## src/rtl/pwm_ctrl_pkg.sv

```systemverilog
// Shared definitions for the encoder-tracking path that feeds the PWM steering loop.
// Holds the AS5600 angle constants and the tracker state encoding.
package pwm_ctrl_pkg;

    // AS5600 raw angle: 12 bits, one full turn = 4096 counts
    localparam int unsigned ANGLE_WIDTH = 12;
    localparam int unsigned ANGLE_MOD   = 4096;

    typedef enum logic [1:0] {
        IDLE,
        WAIT_TICK,
        PENDING,
        UPDATE
    } track_state_e;

endpackage

```

## src/rtl/angle_tracker_if.sv

```systemverilog
// Request/response handshake between the angle tracker and the AS5600 I2C reader.
//   get_data    : one-cycle read request (tracker -> reader)
//   angle_valid : one-cycle pulse, raw_angle valid (reader -> tracker)
//   raw_angle   : 12-bit encoder angle
// master = tracker side, slave = reader side.
interface angle_tracker_if;
    import pwm_ctrl_pkg::*;

    logic                   get_data;
    logic                   angle_valid;
    logic [ANGLE_WIDTH-1:0] raw_angle;

    modport master (
        output get_data,
        input  angle_valid,
        input  raw_angle
    );

    modport slave (
        input  get_data,
        output angle_valid,
        output raw_angle
    );

endinterface

```

## src/rtl/angle_unwrap.sv

```systemverilog
// Unwrap datapath: turns successive 12-bit raw angles into a signed multi-turn
// position and a signed per-sample velocity.
//   clock, reset_n : clock, async active-low reset
//   load           : accept raw_angle this cycle
//   set_first      : next load re-seeds position from the raw angle
//   raw_angle      : encoder angle
//   position       : TURN_WIDTH+12 bit signed position (wraps, no saturation)
//   velocity       : 12-bit signed delta of the last accepted sample
module angle_unwrap
    import pwm_ctrl_pkg::*;
#(
    parameter int unsigned TURN_WIDTH = 8
) (
    input  logic                              clock,
    input  logic                              reset_n,
    input  logic                              load,
    input  logic                              set_first,
    input  logic [ANGLE_WIDTH-1:0]            raw_angle,
    output logic [TURN_WIDTH+ANGLE_WIDTH-1:0] position,
    output logic [ANGLE_WIDTH-1:0]            velocity
);
    localparam int unsigned PosWidth = TURN_WIDTH + ANGLE_WIDTH;

    logic [ANGLE_WIDTH-1:0] prev_q;
    logic [ANGLE_WIDTH-1:0] delta;
    logic [PosWidth-1:0]    pos_q, pos_d;
    logic [ANGLE_WIDTH-1:0] vel_q, vel_d;
    logic                   first_q;

    // Modulo-4096 difference read as signed; a half turn (0x800) lands on -2048.
    assign delta = raw_angle - prev_q;

    always_comb begin
        pos_d = pos_q;
        vel_d = vel_q;
        if (load) begin
            if (first_q) begin
                pos_d = PosWidth'(raw_angle);
                vel_d = '0;
            end else begin
                pos_d = pos_q + {{TURN_WIDTH{delta[ANGLE_WIDTH-1]}}, delta};
                vel_d = delta;
            end
        end
    end

    always_ff @(posedge clock or negedge reset_n) begin
        if (!reset_n) begin
            prev_q  <= '0;
            pos_q   <= '0;
            vel_q   <= '0;
            first_q <= 1'b1;
        end else begin
            pos_q <= pos_d;
            vel_q <= vel_d;
            if (load) prev_q <= raw_angle;
            if (set_first) begin
                first_q <= 1'b1;
            end else if (load) begin
                first_q <= 1'b0;
            end
        end
    end

    assign position = pos_q;
    assign velocity = vel_q;

endmodule

```

## src/rtl/angle_tracker.sv

```systemverilog
// Paces AS5600 reads, accepts returned angles and publishes unwrapped position,
// velocity and an encoder-stale flag to the PWM steering loop.
//   clock, reset_n : clock, async active-low reset
//   enable         : tracking active while high
//   rd             : handshake to the I2C reader (get_data / angle_valid / raw_angle)
//   position       : signed multi-turn position, encoder counts
//   velocity       : signed delta counts per accepted sample
//   pos_valid      : one-cycle pulse when position/velocity update
//   stale          : encoder stopped answering requests
module angle_tracker
    import pwm_ctrl_pkg::*;
#(
    parameter logic [15:0] SAMPLE_DIV   = 16'd50000,
    parameter int unsigned TURN_WIDTH   = 8,
    parameter int unsigned TIMEOUT_REQS = 3
) (
    input  logic                              clock,
    input  logic                              reset_n,
    input  logic                              enable,
    angle_tracker_if.master                   rd,
    output logic [TURN_WIDTH+ANGLE_WIDTH-1:0] position,
    output logic [ANGLE_WIDTH-1:0]            velocity,
    output logic                              pos_valid,
    output logic                              stale
);
    localparam logic [3:0] MissMax = 4'(TIMEOUT_REQS);

    track_state_e state_q, state_d;
    logic [15:0]  cnt_q, cnt_d;
    logic [3:0]   miss_q, miss_d;
    logic         get_data_q;
    logic         stale_q, stale_d;
    logic         tick_seen_q;
    logic         tick, accept, miss_inc, timeout, set_first;

    assign tick      = enable && (cnt_q == SAMPLE_DIV - 16'd1);
    assign accept    = enable && (state_q == PENDING) && rd.angle_valid;
    assign miss_inc  = (state_q == PENDING) && tick && !rd.angle_valid;
    assign timeout   = miss_inc && (miss_q >= MissMax - 4'd1);
    assign set_first = (state_q == IDLE) || timeout;

    always_comb begin
        cnt_d = cnt_q + 16'd1;
        if (!enable || tick) cnt_d = '0;
    end

    always_comb begin
        miss_d = miss_q;
        if (!enable || state_q == IDLE || accept) begin
            miss_d = '0;
        end else if (miss_inc && miss_q < MissMax) begin
            miss_d = miss_q + 4'd1;
        end
    end

    always_comb begin
        stale_d = stale_q;
        if (accept) begin
            stale_d = 1'b0;
        end else if (timeout) begin
            stale_d = 1'b1;
        end
    end

    always_ff @(posedge clock or negedge reset_n) begin
        if (!reset_n) begin
            cnt_q       <= '0;
            miss_q      <= '0;
            get_data_q  <= 1'b0;
            stale_q     <= 1'b0;
            tick_seen_q <= 1'b0;
        end else begin
            cnt_q       <= cnt_d;
            miss_q      <= miss_d;
            get_data_q  <= tick;
            stale_q     <= stale_d;
            // A tick on the accepting cycle still owes a return to PENDING after UPDATE
            tick_seen_q <= accept && tick;
        end
    end

    // FSM: state register
    always_ff @(posedge clock or negedge reset_n) begin
        if (!reset_n) begin
            state_q <= IDLE;
        end else begin
            state_q <= state_d;
        end
    end

    // FSM: next state
    always_comb begin
        state_d = state_q;
        if (!enable) begin
            state_d = IDLE;
        end else begin
            unique case (state_q)
                IDLE:      state_d = WAIT_TICK;
                WAIT_TICK: if (tick) state_d = PENDING;
                PENDING:   if (rd.angle_valid) state_d = UPDATE;
                UPDATE:    state_d = (tick || tick_seen_q) ? PENDING : WAIT_TICK;
                default:   state_d = IDLE;
            endcase
        end
    end

    // FSM: outputs
    always_comb begin
        pos_valid = (state_q == UPDATE);
    end

    assign rd.get_data = get_data_q;
    assign stale       = stale_q;

    angle_unwrap #(
        .TURN_WIDTH(TURN_WIDTH)
    ) u_unwrap (
        .clock     (clock),
        .reset_n   (reset_n),
        .load      (accept),
        .set_first (set_first),
        .raw_angle (rd.raw_angle),
        .position  (position),
        .velocity  (velocity)
    );

endmodule

```

## src/flat_wrapper.sv

```systemverilog
// flat-port wrapper written by rule: the top's interface ports become plain ports
module angle_tracker_flat import pwm_ctrl_pkg::*;
#(
    parameter logic [15:0] SAMPLE_DIV   = 16'd50000,
    parameter int unsigned TURN_WIDTH   = 8,
    parameter int unsigned TIMEOUT_REQS = 3
)
  (clock, reset_n, enable, position, velocity, pos_valid, stale, rd_get_data, rd_angle_valid, rd_raw_angle);
  angle_tracker_if rd_i ();
  input  logic clock;
  input  logic reset_n;
  input  logic enable;
  output logic [TURN_WIDTH+ANGLE_WIDTH-1:0] position;
  output logic [ANGLE_WIDTH-1:0] velocity;
  output logic pos_valid;
  output logic stale;
  output wire logic [$bits(rd_i.get_data)-1:0] rd_get_data;
  input wire logic [$bits(rd_i.angle_valid)-1:0] rd_angle_valid;
  input wire logic [$bits(rd_i.raw_angle)-1:0] rd_raw_angle;
  assign rd_get_data = rd_i.get_data;
  assign rd_i.angle_valid = rd_angle_valid;
  assign rd_i.raw_angle = rd_raw_angle;
  angle_tracker #(.SAMPLE_DIV(SAMPLE_DIV), .TURN_WIDTH(TURN_WIDTH), .TIMEOUT_REQS(TIMEOUT_REQS)) u_core (.clock(clock), .reset_n(reset_n), .enable(enable), .rd(rd_i), .position(position), .velocity(velocity), .pos_valid(pos_valid), .stale(stale));
endmodule
```

## config.mk

```make
export PLATFORM = asap7
export DESIGN_NAME = angle_tracker_flat
export DESIGN_NICKNAME = d
export VERILOG_FILES = /design/src/rtl/pwm_ctrl_pkg.sv /design/src/rtl/angle_tracker_if.sv /design/src/rtl/angle_unwrap.sv /design/src/rtl/angle_tracker.sv /design/src/flat_wrapper.sv
export SDC_FILE = /design/constraint.sdc
export NUM_CORES = 1
export LEC_CHECK = 0
export ABC_AREA = 1
export BUFFER_PORTS_ARGS = -buffer_cell BUFx2_ASAP7_75t_R
export CORE_MARGIN = 1.2
export CORE_UTILIZATION = 55
export CORNER = WC
export DETAILED_ROUTE_END_ITERATION = 12
export GPL_TIMING_DRIVEN = 1
export HOLD_SLACK_MARGIN = 8.0
export PLACE_DENSITY = 0.81
export SYNTH_ARGS = -nofsm -noshare
export SYNTH_HDL_FRONTEND = slang
export SYNTH_SLANG_ARGS = --single-unit
```

## constraint.sdc

```tcl
# times in ps, capacitances in fF
create_clock -name clock -period 905 [get_ports clock]
set_input_delay 226.25 -clock clock [delete_from_list [all_inputs] [get_ports clock]]
set_output_delay 226.25 -clock clock [all_outputs]
set_load 1 [all_outputs]
```

==> results.yml, run 1 <==
clocking:
  clock-sinks: 70
  numCtsBuffers: 9
  cts_resized: 0
  clk_latency_ps: 95
  post-cts-setup-buffer-count: 0
  ctsHtreeMaxLevel: 3
  hold_buffers: 0
  clkSlewWorstSetupHoldPaths_ps: 39
  cts_tree: "done"
  clk_path_buf_depth: 2
  cts_root_buf: "BUFx4"
floorplan:
  core-area_sq_um: 150
  std_cell_rows: 45
  initial_core_util: 0.566
  floorplan.die_area_sq_um: 220
  die_w_um: 14.8
  die_y_um: 14.8
  pin_count: 51
drt:
  wl_per_cell_um: 1.86
  routed_wirelength_um: 1680
  dr.pass1.iters: 3
  drtAntennaViolNets: 0
  drt_iter0_markers: 165
  routed_via_density: 6.90
  vias: 6231
  drc_errors: 0
layout:
  drive_gt1_frac: 0.200
  synthToLayoutAreaGrowth_pct: 11.4
  diodes: 0
  stdcell_count: 903
  nets: 828
run:
  drv_cap: 0
global_route:
  grt_max_degree: 52
  grt_pass1_vias: 5843
  track_usage: 0.0954
  grt_overflow: 0
  grt_pass1_wl_um: 2780
placed_design:
  placed_cells: 887
  dp_hpwl_um: 1330
  portBuffers: 50
  gp_congestion: 0.562
  dp_slack_ps: 28.6
logic_synthesis:
  synthTopCellsByArea: "DFFASRHQNx1, AOI21x1, NOR2x1"
  syn_area_per_cell_sq_um: 0.123
  synth_top_area_frac: 0.312
  ys_ff_latch: 70
  ys_warn_count: 1
  ys_types: 34
  syn_area_sq_um: 85.0
  synthTopCellsByCount: "INVx1, NOR2x1, AOI21x1"
  syn_inst: 690
  yosysMostFrequentCell: "INVx1"
  yosysTopAreaCell: "DFFASRHQNx1"
  ys.flop_type: "DFFASRHQNx1"
  synth_seq_area_share: 0.312
  synthArstFlopShare: 1.00
setup_path:
  cp_max_fo: 3
  cp-startpoint: "rd_raw_angle[0]"
  r2r_cells: 17
  cp-endpoint: "u_core.u_unwrap.position[11]$_DFFE_PN0P_"
  endpoint_kind: "register"
  cp-start-kind: "primary input"
  regToRegEndpoint: "u_core.u_unwrap.position[11]$_DFFE_PN0P_"
  critPathKind: "in2reg"
  arrival_ps: 842
  rrSetupSlack_ps: 161
  r2r_start: "u_core.u_unwrap.prev_q[1]$_DFFE_PN0P_"
  crit_required_ps: 967
hold_path:
  hp-class: "reg2reg"
  hold-path-cell-count: 1
sta:
  fin_tns_setup_ps: 0
  rsz0062_at_grt: "false"
  hold_slack_ps: 82.7
  setup_violations: 0
  setup_ws_ps: 125
  worstMarginPinSlew_ps: 250
  finalClockSkew_ps: 7.13
  fmax_mhz: 1280
  timing.final.crit_share: 0.862
  hold_violations: 0
  period_minus_slack_ps: 780
  drv_slew: 0
  relSlewSlack: 0.217
power_and_ir_drop:
  power_leakage_nw: 883
  peakVddDrop_mv: 2.15
  p_per_area_nw_per_um2: 6780
run_status:
  outcome: "completed"
worst min-delay path by stage:
| stage | start | end | slack [ps] |
|---|---|---|---|
| after floorplan | u_core.cnt_q[9]$_DFF_PN0_ | u_core.cnt_q[9]$_DFF_PN0_ | 80 |
| after global placement | u_core.cnt_q[9]$_DFF_PN0_ | u_core.cnt_q[9]$_DFF_PN0_ | 83 |
| after detailed placement | u_core.u_unwrap.velocity[2]$_DFFE_PN0P_ | u_core.u_unwrap.velocity[2]$_DFFE_PN0P_ | 85 |
| after CTS | u_core.u_unwrap.velocity[2]$_DFFE_PN0P_ | u_core.u_unwrap.velocity[2]$_DFFE_PN0P_ | 84 |
| after global routing | u_core.u_unwrap.velocity[2]$_DFFE_PN0P_ | u_core.u_unwrap.velocity[2]$_DFFE_PN0P_ | 86 |
| final | u_core.u_unwrap.velocity[2]$_DFFE_PN0P_ | u_core.u_unwrap.velocity[2]$_DFFE_PN0P_ | 83 |
layout make-up:
class	count	area, sq um
clock buffers	10	0.991
clock inverters	6	0.569
fillers	794	55.6
inverters	121	5.31
multi-input cells	474	51.0
flip-flops and latches	70	26.5
well taps	90	2.62
tie cells	70	3.06
repair buffers	62	4.61
per-layer routing:
layer	up-vias	wire length [um]	global-route usage
M1	2378	-	-
M2	3439	638	0.219
M3	370	836	0.195
M4	44	167	0.0253
M5	0	40	0.0232
M6	0	0	0
M7	-	0	0
registers in the layout, indices dropped and copies added (netlist names):
| register | flops |
|---|---|
| u_core.u_unwrap.velocity | 12 |
| u_core.cnt_q | 16 |
| u_core.state_q | 2 |
| u_core.stale | 1 |
| u_core.tick_seen_q | 1 |
| u_core.rd.get_data | 1 |
| u_core.u_unwrap.prev_q | 12 |
| u_core.miss_q | 4 |
| u_core.u_unwrap.first_q | 1 |
| u_core.u_unwrap.position | 20 |
logic make-up after synthesis:
group	synth area share
fa+ha+maj	0.0158
simple gates	0.255
flops	0.312
xor+xnor	0.0566
compound gates	0.273
buf+inv	0.0878
other cells	0.000514
layout by cell type, fill, tap and decap left out, types with 3 or more instances in the layout:
master       Yosys  layout
INVx1          120     120
NOR2x1          76      76
AOI21x1         72      72
NAND2x1         70      70
DFFASRHQNx1     70      70
TIEHIx1          1      70
BUFx2           20      59
OAI21x1         57      57
AO21x1          38      38
AND3x1          30      30
AND2x2          25      25
XOR2x2          23      23
OAI22x1         13      13
OA21x2          10      10
BUFx4            0       9
XNOR2x2          7       7
NAND3x1          7       7
OR3x1            6       6
NOR2x2           5       5
NAND2x2          5       5
AO32x1           5       5
MAJx2            4       4
AO22x1           4       4
FAx1             4       4
BUFx3            0       3
worst max-delay path, cell delays in order:
cell and delay, ps:
BUFx2 31, NOR2x2 23, FAx1 74, BUFx2 44, FAx1 47, FAx1 65
AND2x2 52, INVx1 16, AOI21x1 21, INVx1 19, OAI21x1 21, NAND2x1 27
AOI21x1 23, NAND2x1 25, AOI21x1 29, XOR2x2 57, NOR2x1 16, OAI21x1 23
metrics by stage:
stage	instance area [sq um]	util	power, mW
after global placement	93.1	0.620	0.588
after floorplan	88.0	-	0.538
after global routing	94.7	0.630	0.672
final	94.7	0.630	0.642
after CTS	94.7	0.630	0.642
after detailed placement	93.1	0.620	0.595
where the power goes:
part | internal [mW] | switching, mW | total [mW]
logic | 0.189 | 0.293 | 0.482
clock network | 0.0179 | 0.0290 | 0.0470
registers | 0.0864 | 0.0267 | 0.113
total | 0.293 | 0.348 | 0.642
Note: power is estimated with default switching activity, not from simulation.
==> run 2, diff against run 1 <==
- SYNTH_HIERARCHICAL: default -> 1
- SYNTH_MINIMUM_KEEP_SIZE: default -> 0
- clock period: 905 -> 930 ps (I/O delays scaled with it)
==> results.yml, run 2 <==
sta:
  setup_ws_ps: 100
  drv_slew: 0
  hold_violations: 0
  relSlewSlack: 0.247
  timing.final.crit_share: 0.892
  period_minus_slack_ps: 830
  finalClockSkew_ps: 6.33
  worstMarginPinSlew_ps: 241
  fin_tns_setup_ps: 0
  setup_violations: 0
  fmax_mhz: 1210
  rsz0062_at_grt: "false"
clocking:
  cts_resized: 0
  cts_root_buf: "BUFx4"
  numCtsBuffers: 9
  cts_tree: "done"
  ctsHtreeMaxLevel: 3
  clkSlewWorstSetupHoldPaths_ps: 34
  hold_buffers: 0
  post-cts-setup-buffer-count: 0
  clock-sinks: 70
  clk_latency_ps: 94
  clk_path_buf_depth: 2
power_and_ir_drop:
  p_per_area_nw_per_um2: 5920
  power_mw: 0.572
  peakVddDrop_mv: 1.86
  power_leakage_nw: 941
floorplan:
  floorplan.die_area_sq_um: 226
  die_w_um: 15.0
  die_y_um: 15.0
  initial_core_util: 0.563
  core-area_sq_um: 156
  std_cell_rows: 46
  pin_count: 51
setup_path:
  crit_required_ps: 994
  cp_slowest_cell: "FAx1"
  max_stage_delay_ps: 118
  endpoint_kind: "register"
  worstSetupPathDepth: 17
  path_common_cell: "NAND2x1"
  arrival_ps: 894
  cpLargestDelayFamily: "adder cells"
  cp_max_fo: 4
  cp-start-kind: "primary input"
  r2r_cells: 16
  critical_path_buf_inv_count: 3
  crit_chain: "BUFx2, INVx1, FAx1, FAx1, INVx1, FAx1, NOR2x1, AOI21x1, AOI21x1, NAND2x1, OAI21x1, NAND3x1, NAND2x1, NAND2x1, NAND2x1, AND2x2, OAI21x1"
  critPathKind: "in2reg"
drt:
  drtAntennaViolNets: 0
  routed_via_density: 6.74
  dr.pass1.iters: 4
  vias: 6112
  wl_per_cell_um: 1.85
  drc_errors: 0
  routed_wirelength_um: 1680
  drt_iter0_markers: 118
logic_synthesis:
  yosysMostFrequentCell: "INVx1"
  synthTopCellsByCount: "INVx1, NOR2x1, NAND2x1"
  syn_area_sq_um: 87.9
  synthArstFlopShare: 1.00
  synth-compound-area-share: 0.262
  synth_top_area_frac: 0.302
  synth-xor-area-share: 0.0438
  syn_area_per_cell_sq_um: 0.126
  synthTopCellsByArea: "DFFASRHQNx1, NOR2x1, AOI21x1"
  synthAdderAreaFrac: 0.0123
  syn_inst: 700
  yosysTopAreaCell: "DFFASRHQNx1"
  synth_comb_area_leader: "simple AND/OR/NAND/NOR gates"
  ys_types: 41
  ys_ff_latch: 70
  yosys.area_share.simple: 0.286
  ys.flop_type: "DFFASRHQNx1"
  synth_seq_area_share: 0.302
  ys_warn_count: 34
hold_path:
  hold-path-cell-count: 1
  hp-class: "reg2reg"
placed_design:
  dp_hpwl_um: 1300
  portBuffers: 50
  dp_slack_ps: 2.94
  gp_congestion: 0.579
  dpl-instance-area_sq_um: 94.8
layout:
  multi_input_area_sq_um: 53.1
  diodes: 0
  regArea_sq_um: 26.5
  drive_gt1_frac: 0.210
  nets: 830
  final_cell_mix: "INVx1, NOR2x1, NAND2x1, AOI21x1"
  n_fill_cell: 807
  largest_reg_flops: 20
  final_common_cell: "INVx1"
  synthToLayoutAreaGrowth_pct: 9.88
  design_area_sq_um: 96.6
global_route:
  grt_overflow: 0
  track_usage: 0.0939
  grt_pass1_vias: 5996
  grt_pass1_wl_um: 2800
  grt_max_degree: 51
run:
  drv_cap: 0
run_status:
  outcome: "completed"
## run 2: cell count changes after synthesis, moves of 5 or more
cell	change
XOR2x2	-7
AO21x1	-11
NAND2x1	+15
AND2x2	+6
AND3x1	-23
AOI211x1	+5
AND3x4	+5
NOR2x1	+22
INVx1	-11
OA21x2	-5
BUFx2	-9
INVx2	+6
## run 2: cell type report
class / count / area share
Clock buffer: 12 / 0.0155
Clock inverter: 4 / 0.00332
Inverter: 119 / 0.0560
Multi-Input combinational cell: 486 / 0.550
Sequential cell: 70 / 0.275
Tap cell: 92 / 0.0278
Tie cell: 70 / 0.0317
Timing Repair Buffer: 54 / 0.0412
## run 2: logic make-up after synthesis
| family | Yosys count |
|---|---|
| simple gates | 259 |
| compound gates | 197 |
| buf+inv | 142 |
| flops | 70 |
| xor+xnor | 24 |
| fa+ha+maj | 6 |
| other cells | 2 |
## run 2: per-stage QoR
step | std cells | hold WS, ps | utilization
floorplan | 768 | 79.0 | -
finish | 907 | 81.8 | 0.618
global placement | 891 | 81.5 | 0.607
global route | 907 | 83.1 | 0.618
CTS | 907 | 82.5 | 0.618
detailed placement | 891 | 82.8 | 0.607
## run 2: per-layer routing
metal  wire length, um  vias to the layer above  GRT usage  share of wire
M3                 891                      302      0.203           0.53
M5                  58                        0     0.0307          0.035
M6                   0                        0          0              0
M1                   -                     2364          -              -
M4                 119                       54     0.0149          0.071
M7                   0                        -          0              0
M2                 607                     3392      0.205           0.36
## run 2: path summary, 6_finish.rpt
| check | from | endpoint | slack, ps |
|---|---|---|---|
| hold reg to reg | u_core/u_unwrap/position[1]$_DFFE_PN0P_ | u_core/u_unwrap/position[1]$_DFFE_PN0P_ | 82 |
| setup reg to reg | u_core/u_unwrap/prev_q[1]$_DFFE_PN0P_ | u_core/u_unwrap/position[19]$_DFFE_PN0P_ | 133 |
| min in group asynchronous | reset_n | u_core/u_unwrap/position[14]$_DFFE_PN0P_ | 180 |
| hold / removal | u_core/u_unwrap/position[1]$_DFFE_PN0P_ | u_core/u_unwrap/position[1]$_DFFE_PN0P_ | 82 |
| setup / recovery | rd_raw_angle[1] | u_core/u_unwrap/position[19]$_DFFE_PN0P_ | 100 |
| max in group asynchronous | reset_n | u_core/u_unwrap/prev_q[2]$_DFFE_PN0P_ | 564 |
## run 2: power breakdown
group | total [mW] | internal (mW) | switching [mW]
sequential | 0.106 | 0.0827 | 0.0235
combinational | 0.414 | 0.157 | 0.256
clock | 0.0516 | 0.0251 | 0.0265
total | 0.572 | 0.265 | 0.306
==> run 3, diff against run 2 <==
--- a/config.mk
+++ b/config.mk
@@ -15,4 +15,5 @@
 export HOLD_SLACK_MARGIN = 8.0
 export PLACE_DENSITY = 0.81
+export RECOVER_POWER = 50
 export SYNTH_ARGS = -nofsm -noshare
 export SYNTH_HDL_FRONTEND = slang
--- a/constraint.sdc
+++ b/constraint.sdc
@@ -3,3 +3,3 @@
 set_input_delay 232.5 -clock clock [delete_from_list [all_inputs] [get_ports clock]]
 set_output_delay 232.5 -clock clock [all_outputs]
-set_load 1 [all_outputs]
+set_load 2 [all_outputs]
==> results.yml, run 3 (synthesized netlist as in run 2, its figures left out) <==
clocking:
  cts_root_buf: "BUFx4"
  clk_latency_ps: 94
  clkSlewWorstSetupHoldPaths_ps: 34
  cts_tree: "done"
  clk_path_buf_depth: 2
  clock-sinks: 70
  hold_buffers: 0
  cts_resized: 0
  post-cts-setup-buffer-count: 0
  numCtsBuffers: 9
  ctsHtreeMaxLevel: 3
floorplan:
  pin_count: 51
  core-area_sq_um: 156
  die_y_um: 15.0
  std_cell_rows: 46
  floorplan.die_area_sq_um: 226
  initial_core_util: 0.563
  die_w_um: 15.0
sta:
  hold_violations: 0
  finalClockSkew_ps: 6.36
  timing.final.crit_share: 0.892
  fmax_mhz: 1200
  fin_tns_setup_ps: 0
  worstMarginPinSlew_ps: 354
  drv_slew: 51
  rsz0062_at_grt: "false"
  relSlewSlack: -0.106
  period_minus_slack_ps: 830
  setup_violations: 0
layout:
  final_common_cell: "INVx1"
  synthToLayoutAreaGrowth_pct: 9.55
  final_cell_mix: "INVx1, NOR2x1, NAND2x1, AOI21x1"
  final_core_util: 0.616
  drive_gt1_frac: 0.205
  diodes: 0
  largest_reg_flops: 20
  nets: 830
drt:
  dr.pass1.iters: 4
  routed_via_density: 6.78
  drc_errors: 0
  routed_wirelength_um: 1680
  wl_per_cell_um: 1.85
  vias: 6151
  drt_iter0_markers: 123
  drtAntennaViolNets: 0
placed_design:
  dp_hpwl_um: 1300
  gp_congestion: 0.579
  portBuffers: 50
run_status:
  violations: "slew limit"
  outcome: "complete, but fails checks"
global_route:
  grt_overflow: 0
  track_usage: 0.0939
  grt_max_degree: 51
  grt_pass1_vias: 5996
  grt_pass1_wl_um: 2800
setup_path:
  crit_required_ps: 995
  cp_max_fo: 4
  endpoint_kind: "register"
  arrival_ps: 894
  rrSetupSlack_ps: 133
  cp-start-kind: "primary input"
  critPathKind: "in2reg"
run:
  drv_cap: 0
hold_path:
  hp-class: "reg2reg"
power_and_ir_drop:
  power_leakage_nw: 937
  peakVddDrop_mv: 1.86
  p_per_area_nw_per_um2: 5990
-- run 3: where the power goes --
group / switching (mW) / leakage [nW] / internal, mW
logic: 0.261 / 763 / 0.157
registers: 0.0234 / 143 / 0.0827
clock network: 0.0265 / 31.6 / 0.0251
-- run 3: final timing paths --
check,startpoint,end,depth (start not counted)
worst min-delay path,u_core/u_unwrap/position[1]$_DFFE_PN0P_,u_core/u_unwrap/position[1]$_DFFE_PN0P_,1
max in group asynchronous,reset_n,u_core/u_unwrap/prev_q[2]$_DFFE_PN0P_,2
worst max-delay path,rd_raw_angle[1],u_core/u_unwrap/position[19]$_DFFE_PN0P_,17
worst max register to register,u_core/u_unwrap/prev_q[1]$_DFFE_PN0P_,u_core/u_unwrap/position[19]$_DFFE_PN0P_,16
worst min register to register,u_core/u_unwrap/position[1]$_DFFE_PN0P_,u_core/u_unwrap/position[1]$_DFFE_PN0P_,1
min in group asynchronous,reset_n,u_core/u_unwrap/position[14]$_DFFE_PN0P_,1
-- run 3: final cells by class --
| class | instances | area, sq um |
|---|---|---|
| sequential | 70 | 26.5 |
| fill | 814 | 60.0 |
| clock buffer | 12 | 1.50 |
| inverter | 119 | 5.38 |
| timing repair buffer | 54 | 3.97 |
| multi-input combinational | 486 | 52.9 |
| clock inverter | 4 | 0.321 |
| tap | 92 | 2.68 |
| tie | 70 | 3.06 |
-- run 3: worst max-delay path, cell delays in order --
cell and delay (ps):
BUFx2 31, INVx1 23, FAx1 118, FAx1 59, INVx1 32, FAx1 74
NOR2x1 40, AOI21x1 28, AOI21x1 26, NAND2x1 25, OAI21x1 28, NAND3x1 33
NAND2x1 35, NAND2x1 31, NAND2x1 22, AND2x2 35, OAI21x1 17
-- run 3: routing by layer --
| layer | wire (um) | global-route usage | share of wire |
|---|---|---|---|
| M2 | 610 | 0.205 | 0.36 |
| M3 | 886 | 0.203 | 0.53 |
| M4 | 123 | 0.0149 | 0.073 |
| M5 | 59 | 0.0307 | 0.035 |
| M6 | 0 | 0 | 0 |
| M7 | 0 | 0 | 0 |
-- run 3: through the flow --
stage / instance area, sq um / instances / hold WS, ps / power [mW] / worst slack [ps]
6_report: 96.3 / 907 / 81.8 / 0.577 / 100
5_1_grt: 96.3 / 907 / 83.1 / 0.603 / 70.2
4_1_cts: 96.6 / 907 / 82.5 / 0.578 / 105
3_5_place_dp: 94.8 / 891 / 82.8 / 0.526 / 2.94
3_3_place_gp: 94.8 / 891 / 81.5 / 0.519 / 14.9
2_1_floorplan: 90.9 / 768 / 79.0 / 0.483 / 95.8
